[config.mk]
export PLATFORM = asap7
export DESIGN_NAME = ipc_port_hub_flat
export DESIGN_NICKNAME = d
export VERILOG_FILES = /design/src/rtl/ipc_port_hub_if.sv /design/src/rtl/ipc_port_hub.sv /design/src/flat_wrapper.sv
export SDC_FILE = /design/constraint.sdc
export NUM_CORES = 1
export LEC_CHECK = 0
export BUFFER_PORTS_ARGS = -buffer_cell BUFx4_ASAP7_75t_R
export CAP_MARGIN = 10
export CORE_MARGIN = 1.5
export CORE_UTILIZATION = 55
export CORNER = WC
export DETAILED_ROUTE_END_ITERATION = 8
export PLACE_DENSITY = 0.79
export SLEW_MARGIN = 5
export SYNTH_ARGS = -nofsm -noshare
export SYNTH_HDL_FRONTEND = slang
export SYNTH_SLANG_ARGS = --single-unit
export TNS_END_PERCENT = 10
[constraint.sdc]
# times in ps, capacitances in fF
create_clock -name clk -period 875 [get_ports clk]
set_input_delay 175 -clock clk [delete_from_list [all_inputs] [get_ports clk]]
set_output_delay 175 -clock clk [all_outputs]
set_load 1 [all_outputs]
[src/rtl/ipc_port_hub_if.sv]
// Bundle of the CPU, sink and host-side signals of the IPC hub.
// The hub itself takes the slave view; the CPU/host side takes the master view.
interface ipc_port_hub_if #(
  parameter int DATA_WIDTH = 32
);
  logic                  wr_valid;
  logic                  wr_ready;
  logic [7:0]            wr_device_id;
  logic [DATA_WIDTH-1:0] wr_value;

  logic                  out_valid;
  logic                  out_ready;
  logic [7:0]            out_device_id;
  logic [DATA_WIDTH-1:0] out_value;

  logic                  in_valid;
  logic [7:0]            in_device_id;
  logic [DATA_WIDTH-1:0] in_value;

  logic                  rd_req;
  logic [7:0]            rd_device_id;
  logic                  rd_valid;
  logic [DATA_WIDTH-1:0] rd_value;
  logic                  rd_fresh;

  logic [7:0]            drop_count;

  modport master (
    output wr_valid, wr_device_id, wr_value,
    input  wr_ready,
    input  out_valid, out_device_id, out_value,
    output out_ready,
    output in_valid, in_device_id, in_value,
    output rd_req, rd_device_id,
    input  rd_valid, rd_value, rd_fresh,
    input  drop_count
  );

  modport slave (
    input  wr_valid, wr_device_id, wr_value,
    output wr_ready,
    output out_valid, out_device_id, out_value,
    input  out_ready,
    input  in_valid, in_device_id, in_value,
    input  rd_req, rd_device_id,
    output rd_valid, rd_value, rd_fresh,
    output drop_count
  );
endinterface

[src/rtl/ipc_port_hub.sv]
// IPC hub: outbound write FIFO drained over valid/ready, per-device inbound mailboxes with
// fresh flags, optional loopback of drained writes into the mailboxes, and a drop counter.
module ipc_port_hub #(
  parameter int DATA_WIDTH  = 32,
  parameter int NUM_DEVICES = 8,
  parameter int FIFO_DEPTH  = 4,
  parameter int LOOPBACK    = 0
) (
  input logic           clk,
  input logic           rst_n,
  ipc_port_hub_if.slave bus
);
  localparam int DEV_W = $clog2(NUM_DEVICES);
  localparam int PTR_W = $clog2(FIFO_DEPTH);
  localparam int CNT_W = PTR_W + 1;
  localparam logic [8:0]       DEV_LIMIT = 9'(NUM_DEVICES);
  localparam logic [CNT_W-1:0] FIFO_FULL = CNT_W'(FIFO_DEPTH);

  logic [7:0]            fifo_id    [FIFO_DEPTH];
  logic [DATA_WIDTH-1:0] fifo_value [FIFO_DEPTH];
  logic [PTR_W-1:0]      wr_ptr;
  logic [PTR_W-1:0]      rd_ptr;
  logic [CNT_W-1:0]      count;

  logic [DATA_WIDTH-1:0]  mbox [NUM_DEVICES];
  logic [NUM_DEVICES-1:0] fresh;

  logic                  rd_valid_q;
  logic [DATA_WIDTH-1:0] rd_value_q;
  logic                  rd_fresh_q;
  logic [7:0]            drop_count_q;

  logic wr_in_range, in_in_range, rd_in_range;
  logic wr_drop, in_drop, rd_drop;
  logic wr_ready_int, out_valid_int;
  logic push, pop, lb_we;
  logic [DEV_W-1:0] in_idx, rd_idx, lb_idx;
  logic [7:0]            head_id;
  logic [DATA_WIDTH-1:0] head_value;
  logic [1:0] drop_inc;
  logic [8:0] drop_sum;

  assign wr_in_range = {1'b0, bus.wr_device_id} < DEV_LIMIT;
  assign in_in_range = {1'b0, bus.in_device_id} < DEV_LIMIT;
  assign rd_in_range = {1'b0, bus.rd_device_id} < DEV_LIMIT;

  assign wr_drop = bus.wr_valid & ~wr_in_range;
  assign in_drop = bus.in_valid & ~in_in_range;
  assign rd_drop = bus.rd_req   & ~rd_in_range;

  // Readiness depends on occupancy alone, so a full FIFO never lets a write slip past a pop.
  assign wr_ready_int  = count < FIFO_FULL;
  assign out_valid_int = count != '0;

  assign push = bus.wr_valid & wr_ready_int & wr_in_range;
  assign pop  = out_valid_int & bus.out_ready;

  assign head_id    = fifo_id[rd_ptr];
  assign head_value = fifo_value[rd_ptr];

  assign in_idx = bus.in_device_id[DEV_W-1:0];
  assign rd_idx = bus.rd_device_id[DEV_W-1:0];
  assign lb_idx = head_id[DEV_W-1:0];
  assign lb_we  = (LOOPBACK != 0) && pop;

  assign drop_inc = {1'b0, wr_drop} + {1'b0, in_drop} + {1'b0, rd_drop};
  assign drop_sum = {1'b0, drop_count_q} + {7'b0, drop_inc};

  assign bus.wr_ready      = wr_ready_int;
  assign bus.out_valid     = out_valid_int;
  assign bus.out_device_id = head_id;
  assign bus.out_value     = head_value;
  assign bus.rd_valid      = rd_valid_q;
  assign bus.rd_value      = rd_value_q;
  assign bus.rd_fresh      = rd_fresh_q;
  assign bus.drop_count    = drop_count_q;

  // Outbound FIFO: circular buffer whose head entry is presented directly on the out port.
  always_ff @(posedge clk or negedge rst_n) begin
    if (!rst_n) begin
      wr_ptr <= '0;
      rd_ptr <= '0;
      count  <= '0;
      for (int i = 0; i < FIFO_DEPTH; i++) begin
        fifo_id[i]    <= '0;
        fifo_value[i] <= '0;
      end
    end else begin
      if (push) begin
        fifo_id[wr_ptr]    <= bus.wr_device_id;
        fifo_value[wr_ptr] <= bus.wr_value;
        wr_ptr             <= wr_ptr + PTR_W'(1);
      end
      if (pop) begin
        rd_ptr <= rd_ptr + PTR_W'(1);
      end
      unique case ({push, pop})
        2'b10:   count <= count + CNT_W'(1);
        2'b01:   count <= count - CNT_W'(1);
        default: count <= count;
      endcase
    end
  end

  // Mailboxes: host load beats loopback, and any write beats the fresh-clear of a read.
  always_ff @(posedge clk or negedge rst_n) begin
    if (!rst_n) begin
      fresh <= '0;
      for (int i = 0; i < NUM_DEVICES; i++) begin
        mbox[i] <= '0;
      end
    end else begin
      for (int i = 0; i < NUM_DEVICES; i++) begin
        if (bus.in_valid && in_in_range && in_idx == DEV_W'(i)) begin
          mbox[i]  <= bus.in_value;
          fresh[i] <= 1'b1;
        end else if (lb_we && lb_idx == DEV_W'(i)) begin
          mbox[i]  <= head_value;
          fresh[i] <= 1'b1;
        end else if (bus.rd_req && rd_in_range && rd_idx == DEV_W'(i)) begin
          fresh[i] <= 1'b0;
        end
      end
    end
  end

  // Read port returns the mailbox as it stood before the edge; out-of-range reads return zero.
  always_ff @(posedge clk or negedge rst_n) begin
    if (!rst_n) begin
      rd_valid_q <= 1'b0;
      rd_value_q <= '0;
      rd_fresh_q <= 1'b0;
    end else begin
      rd_valid_q <= bus.rd_req;
      if (bus.rd_req) begin
        if (rd_in_range) begin
          rd_value_q <= mbox[rd_idx];
          rd_fresh_q <= fresh[rd_idx];
        end else begin
          rd_value_q <= '0;
          rd_fresh_q <= 1'b0;
        end
      end
    end
  end

  // Saturating tally of out-of-range accesses, up to one per port per cycle.
  always_ff @(posedge clk or negedge rst_n) begin
    if (!rst_n) begin
      drop_count_q <= '0;
    end else begin
      drop_count_q <= drop_sum[8] ? 8'hFF : drop_sum[7:0];
    end
  end
endmodule

[src/flat_wrapper.sv]
// flat-port wrapper written by rule: the top's interface ports become plain ports
module ipc_port_hub_flat 
#(
  parameter int DATA_WIDTH  = 32,
  parameter int NUM_DEVICES = 8,
  parameter int FIFO_DEPTH  = 4,
  parameter int LOOPBACK    = 0
)
  (clk, rst_n, bus_wr_valid, bus_wr_device_id, bus_wr_value, bus_wr_ready, bus_out_valid, bus_out_device_id, bus_out_value, bus_out_ready, bus_in_valid, bus_in_device_id, bus_in_value, bus_rd_req, bus_rd_device_id, bus_rd_valid, bus_rd_value, bus_rd_fresh, bus_drop_count);
  ipc_port_hub_if #(.DATA_WIDTH(DATA_WIDTH)) bus_i ();
  input logic clk;
  input logic rst_n;
  input wire logic [$bits(bus_i.wr_valid)-1:0] bus_wr_valid;
  input wire logic [$bits(bus_i.wr_device_id)-1:0] bus_wr_device_id;
  input wire logic [$bits(bus_i.wr_value)-1:0] bus_wr_value;
  output wire logic [$bits(bus_i.wr_ready)-1:0] bus_wr_ready;
  output wire logic [$bits(bus_i.out_valid)-1:0] bus_out_valid;
  output wire logic [$bits(bus_i.out_device_id)-1:0] bus_out_device_id;
  output wire logic [$bits(bus_i.out_value)-1:0] bus_out_value;
  input wire logic [$bits(bus_i.out_ready)-1:0] bus_out_ready;
  input wire logic [$bits(bus_i.in_valid)-1:0] bus_in_valid;
  input wire logic [$bits(bus_i.in_device_id)-1:0] bus_in_device_id;
  input wire logic [$bits(bus_i.in_value)-1:0] bus_in_value;
  input wire logic [$bits(bus_i.rd_req)-1:0] bus_rd_req;
  input wire logic [$bits(bus_i.rd_device_id)-1:0] bus_rd_device_id;
  output wire logic [$bits(bus_i.rd_valid)-1:0] bus_rd_valid;
  output wire logic [$bits(bus_i.rd_value)-1:0] bus_rd_value;
  output wire logic [$bits(bus_i.rd_fresh)-1:0] bus_rd_fresh;
  output wire logic [$bits(bus_i.drop_count)-1:0] bus_drop_count;
  assign bus_i.wr_valid = bus_wr_valid;
  assign bus_i.wr_device_id = bus_wr_device_id;
  assign bus_i.wr_value = bus_wr_value;
  assign bus_wr_ready = bus_i.wr_ready;
  assign bus_out_valid = bus_i.out_valid;
  assign bus_out_device_id = bus_i.out_device_id;
  assign bus_out_value = bus_i.out_value;
  assign bus_i.out_ready = bus_out_ready;
  assign bus_i.in_valid = bus_in_valid;
  assign bus_i.in_device_id = bus_in_device_id;
  assign bus_i.in_value = bus_in_value;
  assign bus_i.rd_req = bus_rd_req;
  assign bus_i.rd_device_id = bus_rd_device_id;
  assign bus_rd_valid = bus_i.rd_valid;
  assign bus_rd_value = bus_i.rd_value;
  assign bus_rd_fresh = bus_i.rd_fresh;
  assign bus_drop_count = bus_i.drop_count;
  ipc_port_hub #(.DATA_WIDTH(DATA_WIDTH), .NUM_DEVICES(NUM_DEVICES), .FIFO_DEPTH(FIFO_DEPTH), .LOOPBACK(LOOPBACK)) u_core (.clk(clk), .rst_n(rst_n), .bus(bus_i));
endmodule
**Yosys cells after proc, flatten, opt, wreduce, memory -nomap -nowiden**

Index checks and enable logic that the tools add are counted.

- Flip-flop bits (word level): 473
- Output and inout bits: 84
- Word-level logic and storage cells: 151
- Input bits: 94

- Muxes and demuxes: 45
- Eq/ne operators: 16
- Bitwise logic cells: 12
- Order comparisons: 9
- Add/sub/neg operators: 7
- Reduce and logical (&&, ||, !) cells: 31

Operators with widths:

| kind | number |
|---|---|
| 32-bit 2-to-1 mux | 14 |
| 128-bit bitwise mux | 1 |
| 32-bit binary-select mux with 3-bit select | 1 |
| 32-bit binary-select mux with 2-bit select | 1 |
| 32-bit demux with 2-bit select | 1 |
| 32-bit bitwise mux | 1 |
| 8-bit 2-to-1 mux | 4 |
| 3-bit == test, second input constant | 8 |
| 8-bit by 4-bit less-than comparator with 1-bit output, second input constant | 3 |
| 1-bit logical AND | 19 |
| 1-bit 2-to-1 mux | 18 |
| 2-bit nonzero test | 9 |
| 8-bit binary-select mux with 2-bit select | 1 |
| 8-bit demux with 2-bit select | 1 |
| 3-bit by 2-bit == test with 1-bit output, second input constant | 4 |
| 8-bit by 2-bit adder with 9-bit output | 1 |
| 1-bit AND | 6 |
| 3-bit by 1-bit == test with 1-bit output, second input constant | 2 |
| 3-bit greater-or-equal comparator, second input constant | 2 |
| 3-bit zero test | 2 |
| 2-bit inverter with 3-bit output | 2 |
| 3-bit one-hot mux with 2 select lines | 1 |
| 2-bit by 1-bit adder with 2-bit output, second input constant | 2 |
| 4-bit greater-or-equal comparator, second input constant | 1 |
| other kinds (13) | 15 |

**Longest topological paths before layout**

Gate-level depths: netlist of run 1.

- Word-level depth: 7
- Depth in mapped cells: 9
- Gate-level depth less buffers: 9

**Worst setup path before layout of run 1**

OpenSTA, ideal clock, no wires.

- Kind: input -> register
- Start point: input port bus_in_device_id[3]
- End point: register u_core.drop_count_q[2], in the netlist u_core.bus.drop_count[2]
- Arrival: 682.1 ps
- Setup time: 34.0 ps
- Data required time: 841.0 ps
- Slack: 158.9 ps
- Stages: 9
- Path buffers: 0
- Cells stage by stage: OR5x1 -> NAND2x1 -> FAx1 -> NAND3x1 -> FAx1 -> INVx1 -> OR5x1 -> NOR3x1 -> OR2x2

- Word-level cells in the longest chain between the ends: 7

RTL lines:

| what | RTL line | RTL |
|---|---|---|
| start, declared | flat_wrapper.sv:22 | `input wire logic [$bits(bus_i.in_device_id)-1:0] bus_in_device_id;` |
| 8-bit by 4-bit less-than comparator with 1-bit output | ipc_port_hub.sv:44 | `assign in_in_range = {1'b0, bus.in_device_id} < DEV_LIMIT;` |
| 1-bit inverter | ipc_port_hub.sv:48 | `assign in_drop = bus.in_valid & ~in_in_range;` |
| 1-bit AND | ipc_port_hub.sv:48 |  |
| 1-bit by 1-bit adder with 2-bit output | ipc_port_hub.sv:66 | `assign drop_inc = {1'b0, wr_drop} + {1'b0, in_drop} + {1'b0, rd_drop};` |
| 2-bit by 1-bit adder with 2-bit output | ipc_port_hub.sv:66 |  |
| 8-bit by 2-bit adder with 9-bit output | ipc_port_hub.sv:67 | `assign drop_sum = {1'b0, drop_count_q} + {7'b0, drop_inc};` |
| 8-bit 2-to-1 mux | ipc_port_hub.sv:152 | `drop_count_q <= drop_sum[8] ? 8'hFF : drop_sum[7:0];` |
| end signal, assigned | ipc_port_hub.sv:152 |  |
| end, declared | ipc_port_hub.sv:31 | `logic [7:0] drop_count_q;` |

No other way between the ends.
A chain may end at the register's enable or synchronous reset.

**Worst setup path in the final report of run 1**

- Start point: register u_core.rd_ptr[1]
- End point: output port bus_out_device_id[5]

- Word-level cells in the longest chain between the ends: 4

RTL lines:

| what | RTL line | RTL |
|---|---|---|
| start, declared | ipc_port_hub.sv:22 | `logic [PTR_W-1:0] rd_ptr;` |
| start signal, assigned | ipc_port_hub.sv:95 | `rd_ptr <= rd_ptr + PTR_W'(1);` |
| 2-bit inverter with 3-bit output (implied by the code) | ipc_port_hub.sv:58 | `assign head_id = fifo_id[rd_ptr];` |
| 8-bit binary-select mux with 2-bit select | ipc_port_hub.sv:58 |  |
| 8-bit 2-to-1 mux (implied by the code) (2 in a row) | ipc_port_hub.sv:58 |  |
| end, declared | flat_wrapper.sv:18 | `output wire logic [$bits(bus_i.out_device_id)-1:0] bus_out_device_id;` |

No other way between the ends. The select of a mux whose other input is x is not followed.

==> impl_metrics.env, run 1 <==
export IMPL_via_per_inst=7.473
export IMPL_vdd_ir_drop_max_v=0.002435
export IMPL_dominantRegCellSynth="DFFASRHQNx1"
export IMPL_ys_top_cells_by_area="DFFASRHQNx1 (52%), NAND2x1 (12%), OA21x2 (9.0%), OA211x2 (5.0%), AO21x1 (4.8%)"
export IMPL_number_of_vias_in_the_routed_layout=23631
export IMPL_rsz0062_at_grt="false"
export IMPL_tritoncts="done"
export IMPL_cts_max_level=1
export IMPL_ys_seq_elements=473
export IMPL_path_clk_slew_ps=26
export IMPL_p_leak_uw=4.102
export IMPL_clock_path_buffers=3
export IMPL_netlist_top_cells_count="DFFASRHQNx1 (473), NAND2x1 (462), OA21x2 (305)"
export IMPL_ff2ff_path_depth=8
export IMPL_place_area_um2=381.2
export IMPL_detail_route_wirelength_um=7500
export IMPL_ctsRootBufferMaster="BUFx8"
export IMPL_maxCapViolCount=0
export IMPL_timing_final_hold_violations=0
export IMPL_final_nets=3009
export IMPL_final_cell_area_um2=392.9
export IMPL_ff2ff_setup_slack_ps=302
export IMPL_clkLatencyLatePin_ps=140
export IMPL_gp_congestion=0.5688
export IMPL_core_region_area_um2=623.7
export IMPL_violations="slew limit"
export IMPL_crit_path_top_delay_cell="DFFASRHQNx1"
export IMPL_diodes=0
export IMPL_worst_path_max_fanout=40
export IMPL_setup_tns_final_ps=0
export IMPL_most_frequently_used_cell_type_in_the_post_synthesis_netlist="DFFASRHQNx1"
export IMPL_cts_num_sinks=473
export IMPL_powerDensity_nw_per_um2=3301
export IMPL_drtPass1Iterations=4
export IMPL_floorplan_io_pins=178
export IMPL_max_freq_mhz=1265
export IMPL_relative_slew_slack_pct=-13.54
export IMPL_critPathCapture="bus_out_device_id[5]"
export IMPL_grt_first_pass_wirelength_um=11650
export IMPL_floorplan_die_width_um=28.13
export IMPL_worst_setup_path_startpoint="u_core.rd_ptr[1]$_DFFE_PN0P_"
export IMPL_rows=92
export IMPL_timing_worst_setup_path_type="reg2out"
export IMPL_yosys_area_top_type_share_pct=51.63
export IMPL_cts_setup_buffers=0
export IMPL_worst_setup_path_end_kind="output pin"
export IMPL_overflow=0
export IMPL_starting_utilization_of_the_core_area_pct=55.68
export IMPL_synth_cell_area_um2=347.3
export IMPL_fin_crit_sh_pct=90.37
export IMPL_io_buffer_count=177
export IMPL_synth_area_per_cell_um2=0.1451
export IMPL_crit_reg2reg_launch="u_core.bus.drop_count[0]$_DFF_PN0_"
export IMPL_crit_path_max_incr_delay_ps=145
export IMPL_ordered_list_of_cells_on_the_worst_path="INVx2 > OA211x2 > AO21x1 > BUFx4"
export IMPL_clock_skew_ps=14.44
export IMPL_post_drt_wl_per_cell_um=2.372
export IMPL_chipHeight_um=28.13
export IMPL_worstPathArrival_ps=616
export IMPL_synth_sequential_area_ratio_pct=51.63
export IMPL_antenna_left=0
export IMPL_yosysWarningCount=1
export IMPL_post_synth_inst_count=2393
export IMPL_cts_resized=0
export IMPL_hold_path_class="in2async"
export IMPL_final_max_slew_viol_count=42
export IMPL_cts_inserted_buffers=27
export IMPL_grt_start_max_net_pins=95
export IMPL_postCtsHoldBufs=0
export IMPL_cp_start_kind="flop"
export IMPL_place_hpwl_um=4654
export IMPL_first_global_vias=21340
export IMPL_layout_area_growth_over_synthesis_pct=13.14
export IMPL_async_flop_share_pct=100.0
export IMPL_reg2reg_to="u_core.bus.drop_count[1]$_DFF_PN0_"
export IMPL_global_route_usage_total_pct=11.13
export IMPL_yosysTopAreaCell="DFFASRHQNx1"
export IMPL_status="finished with violations"
export IMPL_drc=0
export IMPL_detail_route_iter0_violations=749
export IMPL_yosys_cell_types_count=32
export IMPL_worst_endpoint_required_ps=700
export IMPL_die_area_um2=791.2
export IMPL_period_needed_ps=790.7
export IMPL_report_final_setup_viol=0
export IMPL_worst_pin_slew_ps=363.3
export IMPL_ratio_of_cells_with_drive_above_1_in_the_final_layout_pct=29.44
per-stage QoR:
| stage | hold WS (ps) | instances | power, uW | utilization, % | setup slack, ps |
|---|---|---|---|---|---|
| after detailed placement | 83.17 | 3113 | 926.0 | 61.11 | 78.13 |
| after global placement | 82.44 | 3113 | 921.9 | 61.11 | 85.07 |
| after global routing | 33.98 | 3162 | 1336 | 63.00 | 66.59 |
| after floorplan | 79.62 | 2865 | 800.4 | - | 158.9 |
| final | 29.18 | 3162 | 1297 | 63.00 | 84.28 |
| after CTS | 39.05 | 3160 | 1294 | 62.90 | 89.74 |
worst min-delay path by stage:
stage,end,slack [ps],cells past startpoint
after detailed placement,u_core.fresh[1]$_DFFE_PN0P_,83,1
final,u_core.bus.rd_value[23]$_DFFE_PN0P_,29,1
after CTS,u_core.bus.rd_value[23]$_DFFE_PN0P_,39,1
after floorplan,u_core.fresh[1]$_DFFE_PN0P_,80,1
after global routing,u_core.bus.rd_value[23]$_DFFE_PN0P_,34,1
after global placement,u_core.fresh[5]$_DFFE_PN0P_,82,1
final cells by class:
class | count | area (um^2)
fillers | 3122 | 230.8
flip-flops and latches | 473 | 179.3
multi-input cells | 1467 | 141.2
repair buffers | 225 | 22.96
tie cells | 473 | 20.69
inverters | 246 | 10.85
clock buffers | 43 | 10.82
well taps | 231 | 6.736
clock inverters | 4 | 0.3499
cell usage in the layout (no fill, tap or decap), types with 4 or more instances in the layout:
master,n
AO32x1,33
AOI211x1,10
XNOR2x2,8
NOR2x1,55
BUFx8,8
OAI21x1,10
OA211x2,149
AND4x1,11
OA21x2,305
NAND2x1,462
BUFx2,26
BUFx16f,25
AND2x2,117
DFFASRHQNx1,473
BUFx3,12
OR2x2,6
BUFx5,11
BUFx4,175
AND3x1,20
OR5x1,11
INVx1,241
AO21x1,189
OR3x1,62
INVx2,4
BUFx10,8
TIEHIx1,473
OR4x1,7
per-layer routing:
metal	part of all wire, %	wire length [um]	track usage, %
M3	52	3883	24.07
M4	13	977	2.558
M5	2.7	203	1.930
M2	32	2432	25.76
M6	0.027	2	0
M7	0	0	0
where the power goes:
group	switching (uW)	total [uW]	internal (uW)
combinational	187	415	225
sequential	35.4	509	473
clock	169	373	203
cells by family after synthesis:
family	count (synthesis)	synth area share (%)
and+or+nand+nor	754	19.22
AOI/OAI and AO/OA	702	20.91
DFF	473	51.63
buffers and inverters	452	7.691
xor gates and xnor gates	9	0.4156
adders and majority gates	2	0.1176
other	1	0.01259
critical path: cells and delay by family, from the launching register on:
family	cells	cell delay [ps]
DFF	1	145
AOI/OAI and AO/OA	2	152
buffers and inverters	2	170
registers in the layout (all words and copies together) (netlist names):
register               cells
u_core.mbox              256
u_core.fifo_value        128
u_core.bus.rd_value       32
u_core.fifo_id            32
u_core.bus.drop_count      8
u_core.fresh               8
u_core.count               3
u_core.rd_ptr              2
u_core.wr_ptr              2
u_core.bus.rd_fresh        1
u_core.bus.rd_valid        1
No activity file was read; power rests on OpenSTA's default activity.
==> run 2: changes to the inputs <==
--- a/config.mk
+++ b/config.mk
@@ -5,6 +5,7 @@
 export SDC_FILE = /design/constraint.sdc
 export NUM_CORES = 1
 export LEC_CHECK = 0
+export ABC_CLOCK_PERIOD_IN_PS = 1000
 export BUFFER_PORTS_ARGS = -buffer_cell BUFx4_ASAP7_75t_R
 export CAP_MARGIN = 10
 export CORE_MARGIN = 1.5
==> constraint.sdc (replaced) <==
# times in ps, capacitances in fF
create_clock -name clk -period 1000 [get_ports clk]
set_input_delay 200 -clock clk [delete_from_list [all_inputs] [get_ports clk]]
set_output_delay 200 -clock clk [all_outputs]
set_load 1 [all_outputs]
==> run 2 against run 1 <==
The run now ends clean. Utilization about the same. Power decreased by 12%. Die area unchanged. Sequential power decreased by 12%. Register-to-register slack improved by 110 ps. Flip-flop and latch count unchanged. Sequential share of layout area about the same. Clock-buffer cell count increased by 2. Non-clock buffer count decreased by 12. Setup slack improved by 58 ps. Cell count decreased by 0.28%. Critical endpoint is now bus_out_value[26]. Largest cell class unchanged.
==> impl_metrics.env, run 2 (synthesis results as in run 1) <==
export IMPL_cts_resized=0
export IMPL_detail_route_iter0_violations=702
export IMPL_cp_buffers_inverters=2
export IMPL_cts_num_sinks=473
export IMPL_die_area_um2=791.2
export IMPL_clock_path_buffers=3
export IMPL_p_leak_uw=4.094
export IMPL_largest_register="u_core.mbox"
export IMPL_rows=92
export IMPL_reg_largest_list="u_core.mbox (256), u_core.fifo_value (128)"
export IMPL_diodes=0
export IMPL_relative_slew_slack_pct=5.910
export IMPL_final_max_slew_viol_count=0
export IMPL_most_common_layout_cells="DFFASRHQNx1 (473), TIEHIx1 (473), NAND2x1 (462), OA21x2 (305), INVx1 (241)"
export IMPL_worst_setup_path_end_kind="output pin"
export IMPL_starting_utilization_of_the_core_area_pct=55.68
export IMPL_tritoncts="done"
export IMPL_ctsRootBufferMaster="BUFx8"
export IMPL_crit_path_max_incr_delay_ps=175
export IMPL_postLayoutCoreUtil_pct=62.96
export IMPL_first_global_vias=21650
export IMPL_worst_pin_slew_ps=301.1
export IMPL_setup_tns_final_ps=0
export IMPL_vdd_ir_drop_max_v=0.001636
export IMPL_place_area_um2=380.6
export IMPL_largest_register_ffs=256
export IMPL_worst_path_max_fanout=49
export IMPL_fin_cells=3153
export IMPL_grt_start_max_net_pins=94
export IMPL_place_hpwl_um=4590
export IMPL_hold_path_class="in2async"
export IMPL_crit_path_top_delay_cell="DFFASRHQNx1"
export IMPL_ordered_list_of_cells_on_the_worst_path="BUFx3 > NAND2x1 > OA211x2 > AO21x1 > BUFx4"
export IMPL_report_final_setup_viol=0
export IMPL_rsz0062_at_grt="false"
export IMPL_period_needed_ps=857.8
export IMPL_path_clk_slew_ps=24
export IMPL_grt_first_pass_wirelength_um=11670
export IMPL_critPathTopFamily="buffers and inverters"
export IMPL_dp_cells=3103
export IMPL_final_nets=2998
export IMPL_io_buffer_count=177
export IMPL_timing_final_hold_violations=0
export IMPL_gp_congestion=0.5702
export IMPL_clkLatencyLatePin_ps=143
export IMPL_floorplan_die_width_um=28.13
export IMPL_post_drt_wl_per_cell_um=2.379
export IMPL_status="finished, final reports clean"
export IMPL_drtPass1Iterations=4
export IMPL_fin_ws_ps=142.2
export IMPL_ratio_of_cells_with_drive_above_1_in_the_final_layout_pct=29.23
export IMPL_cts_max_level=1
export IMPL_via_per_inst=7.485
export IMPL_antenna_left=0
export IMPL_clock_skew_ps=14.26
export IMPL_fin_crit_sh_pct=85.78
export IMPL_number_of_vias_in_the_routed_layout=23601
export IMPL_powerDensity_nw_per_um2=2919
export IMPL_maxCapViolCount=0
export IMPL_cts_inserted_buffers=28
export IMPL_worst_endpoint_required_ps=800
export IMPL_filler_cell_count=3012
export IMPL_overflow=0
export IMPL_floorplan_io_pins=178
export IMPL_drc=0
export IMPL_layout_area_growth_over_synthesis_pct=13.08
export IMPL_global_route_usage_total_pct=11.14
export IMPL_postCtsHoldBufs=0
export IMPL_detail_route_wirelength_um=7502
export IMPL_cp_start_kind="flop"
export IMPL_timing_worst_setup_path_type="reg2out"
export IMPL_core_region_area_um2=623.7
export IMPL_cts_setup_buffers=0
export IMPL_chipHeight_um=28.13
export IMPL_max_freq_mhz=1166
export IMPL_final_cell_area_um2=392.7
export IMPL_worstPathArrival_ps=658
export IMPL_place_ws_ps=130.3
[run 2: cell types whose count changed in the layout (fill, tap and decap cells not counted), sizes merged]
cell | previous run | this run
CKINVDC | 0 | 1
BUF | 268 | 258
[run 2: report_power, final]
| group | leakage, uW | switching [uW] | internal [uW] |
|---|---|---|---|
| clock | 0.252 | 152 | 190 |
| sequential | 1.27 | 32.1 | 414 |
| combinational | 2.58 | 162 | 193 |
[run 2: area by class of cell]
class | count | area [um^2] | share of cell area (%)
sequential | 473 | 179.3 | 45.66
clock inverter | 5 | 0.6853 | 0.1745
clock buffer | 45 | 11.47 | 2.922
timing repair buffer | 213 | 21.77 | 5.543
inverter | 246 | 10.83 | 2.758
tap | 231 | 6.736 | 1.715
multi-input combinational | 1467 | 141.2 | 35.96
tie | 473 | 20.69 | 5.268
[run 2: final timing paths]
| kind | from | end | slack (ps) | cells after the start |
|---|---|---|---|---|
| setup / recovery | u_core.rd_ptr[0]$_DFFE_PN0P_ | bus_out_value[26] | 142 | 5 |
| hold / removal | rst_n | u_core.mbox[86]$_DFFE_PN0P_ | 59 | 1 |
| setup reg to reg | u_core.bus.drop_count[0]$_DFF_PN0_ | u_core.bus.drop_count[2]$_DFF_PN0_ | 407 | 7 |
| hold reg to reg | u_core.fresh[4]$_DFFE_PN0P_ | u_core.fresh[4]$_DFFE_PN0P_ | 84 | 1 |
| max in group asynchronous | rst_n | u_core.fifo_value[54]$_DFFE_PN0P_ | 711 | 2 |
| min in group clk | bus_rd_req | u_core.bus.rd_valid$_DFF_PN0_ | 72 | 1 |
[run 2: through the flow]
step	hold WS (ps)	power [uW]
floorplan	79.62	700.8
global placement	83.22	806.9
detailed placement	83.52	811.4
CTS	57.92	1149
global route	54.25	1181
finish	59.34	1146
[run 2: layer usage]
layer	part of all wire (%)	wire length, um	track usage [%]	vias up
M7	0	0	0	-
M5	3.0	228	2.155	2
M6	0	0	0	0
M2	32	2408	25.21	13357
M3	53	3975	24.60	1696
M4	12	888	2.317	174
M1	-	-	-	8372
==> run 3: changes to the inputs <==
--- a/config.mk
+++ b/config.mk
@@ -6,13 +6,13 @@
 export NUM_CORES = 1
 export LEC_CHECK = 0
 export ABC_CLOCK_PERIOD_IN_PS = 1000
-export BUFFER_PORTS_ARGS = -buffer_cell BUFx4_ASAP7_75t_R
 export CAP_MARGIN = 10
 export CORE_MARGIN = 1.5
 export CORE_UTILIZATION = 55
 export CORNER = WC
 export DETAILED_ROUTE_END_ITERATION = 8
-export PLACE_DENSITY = 0.79
+export DONT_BUFFER_PORTS = 1
+export PLACE_DENSITY = 0.77
 export SLEW_MARGIN = 5
 export SYNTH_ARGS = -nofsm -noshare
 export SYNTH_HDL_FRONTEND = slang
==> run 3 against run 2 <==
Sequential power about the same. Global-route usage down 0.23 points. Maximum frequency up 5.3%. Power down 7.2%.
==> impl_metrics.env, run 3 (synthesis results as in run 1) <==
export IMPL_timing_final_hold_violations=0
export IMPL_sw_frac_of_total_pct=31.23
export IMPL_share_seq_of_total_power_pct=41.9
export IMPL_ctsRootBufferMaster="BUFx8"
export IMPL_clock_path_buffers=3
export IMPL_core_region_area_um2=623.7
export IMPL_final_nets=2818
export IMPL_grt_first_pass_wirelength_um=11370
export IMPL_p_leak_uw=3.714
export IMPL_powerDensity_nw_per_um2=2840
export IMPL_fin_crit_sh_pct=81.47
export IMPL_place_ws_ps=168.2
export IMPL_relative_slew_slack_pct=15.62
export IMPL_starting_utilization_of_the_core_area_pct=55.68
export IMPL_detail_route_iter0_violations=542
export IMPL_floorplan_io_pins=178
export IMPL_cp_start_kind="flop"
export IMPL_clock_power_share_pct=31.3
export IMPL_worst_endpoint_required_ps=800
export IMPL_most_common_layout_cells="DFFASRHQNx1 (473), TIEHIx1 (473), NAND2x1 (462), OA21x2 (305), INVx1 (241)"
export IMPL_worst_hold_path_num_cells=0
export IMPL_fin_cells=2974
export IMPL_clock_skew_ps=19.56
export IMPL_p_switching_uw=332.2
export IMPL_diodes=0
export IMPL_crit_reg2reg_launch="u_core.bus.drop_count[0]$_DFF_PN0_"
export IMPL_largest_register_ffs=256
export IMPL_global_route_usage_total_pct=10.91
export IMPL_worst_setup_path_end_kind="output pin"
export IMPL_dp_cells=2922
export IMPL_clkLatencyLatePin_ps=150
export IMPL_hold_ws_ps=25.84
export IMPL_hold_path_class="in2reg"
export IMPL_chipHeight_um=28.13
export IMPL_largest_register="u_core.mbox"
export IMPL_postCtsHoldBufs=0
export IMPL_cts_resized=0
export IMPL_worstPathArrival_ps=615
export IMPL_internal_power_uw=727.7
export IMPL_layout_area_growth_over_synthesis_pct=7.851
export IMPL_timing_worst_setup_path_type="reg2out"
export IMPL_place_hpwl_um=4364
export IMPL_cts_inserted_buffers=28
export IMPL_fin_ws_ps=185.3
export IMPL_vdd_ir_drop_max_v=0.002048
export IMPL_antenna_left=0
export IMPL_grt_start_max_net_pins=246
export IMPL_gp_congestion=0.5631
export IMPL_detail_route_wirelength_um=7325
export IMPL_io_buffer_count=0
export IMPL_final_max_slew_viol_count=0
export IMPL_ff2ff_setup_slack_ps=398
export IMPL_reg2reg_to="u_core.bus.drop_count[2]$_DFF_PN0_"
export IMPL_worst_setup_path_startpoint="u_core.rd_ptr[1]$_DFFE_PN0P_"
export IMPL_floorplan_die_width_um=28.13
export IMPL_maxCapViolCount=0
export IMPL_drc=0
export IMPL_period_needed_ps=814.7
export IMPL_cts_setup_buffers=0
export IMPL_status="finished, final reports clean"
export IMPL_ratio_of_cells_with_drive_above_1_in_the_final_layout_pct=24.61
export IMPL_worst_path_max_fanout=40
export IMPL_ff2ff_path_depth=7
export IMPL_critPathCapture="bus_out_device_id[2]"
export IMPL_cts_num_sinks=473
export IMPL_rows=92
export IMPL_tritoncts="done"
export IMPL_max_freq_mhz=1227
export IMPL_first_global_vias=20833
export IMPL_rsz0062_at_grt="false"
export IMPL_path_clk_slew_ps=25
export IMPL_filler_cell_count=3031
export IMPL_drtPass1Iterations=4
export IMPL_overflow=0
export IMPL_via_per_inst=7.604
export IMPL_p_comb_share_pct=26.8
export IMPL_worst_pin_slew_ps=270.0
export IMPL_die_area_um2=791.2
export IMPL_cts_max_level=1
export IMPL_setup_tns_final_ps=0
export IMPL_number_of_vias_in_the_routed_layout=22613
export IMPL_reg_largest_list="u_core.mbox (256), u_core.fifo_value (128)"
export IMPL_post_drt_wl_per_cell_um=2.463
export IMPL_report_final_setup_viol=0
[run 3: power by group through the flow]
stage	combinational (uW)	clock [uW]	sequential, uW
2_1_floorplan	252	0	448
3_3_place_gp	278	0	453
3_5_place_dp	281	0	454
4_1_cts	283	335	446
5_1_grt	300	348	448
6_report	285	333	446
[run 3: layout make-up]
class | count | area (um^2) | share of cell area [%]
tap | 231 | 6.736 | 1.798
timing repair buffer | 33 | 3.893 | 1.039
inverter | 246 | 10.83 | 2.892
clock buffer | 38 | 10.19 | 2.721
sequential | 473 | 179.3 | 47.87
multi-input combinational | 1467 | 141.2 | 37.70
clock inverter | 13 | 1.677 | 0.4477
tie | 473 | 20.69 | 5.524
[run 3: how the worst min path moves through the flow]
stage / to / start / slack (ps)
floorplan: u_core.fresh[1]$_DFFE_PN0P_ / u_core.fresh[1]$_DFFE_PN0P_ / 80
global placement: u_core.fresh[4]$_DFFE_PN0P_ / u_core.fresh[4]$_DFFE_PN0P_ / 83
detailed placement: u_core.fresh[1]$_DFFE_PN0P_ / u_core.fresh[1]$_DFFE_PN0P_ / 85
CTS: u_core.bus.rd_valid$_DFF_PN0_ / bus_rd_req / 22
global route: u_core.bus.rd_valid$_DFF_PN0_ / bus_rd_req / 19
finish: u_core.bus.rd_valid$_DFF_PN0_ / bus_rd_req / 26
[run 3: layer usage]
metal / vias to the layer above / wire [um] / global-route usage, %
M1: 8013 / - / -
M2: 12750 / 2312 / 24.03
M3: 1646 / 3741 / 23.48
M4: 200 / 976 / 3.282
M5: 2 / 291 / 2.590
M6: 2 / 0 / 0
M7: - / 3 / 0
[run 3: critical path: stages (launching register included)]
cell	delay [ps]
DFFASRHQNx1	168
INVx2	139
OA211x2	110
AO21x1	48
[run 3: per-stage QoR]
step | cell area [um^2] | power [uW] | utilization [%]
final | 374.5 | 1064 | 60.05
after global routing | 374.5 | 1096 | 60.05
after CTS | 374.1 | 1063 | 59.98
after detailed placement | 362.2 | 735.3 | 58.08
after global placement | 362.2 | 731.3 | 58.08
after floorplan | 367.9 | 700.8 | -
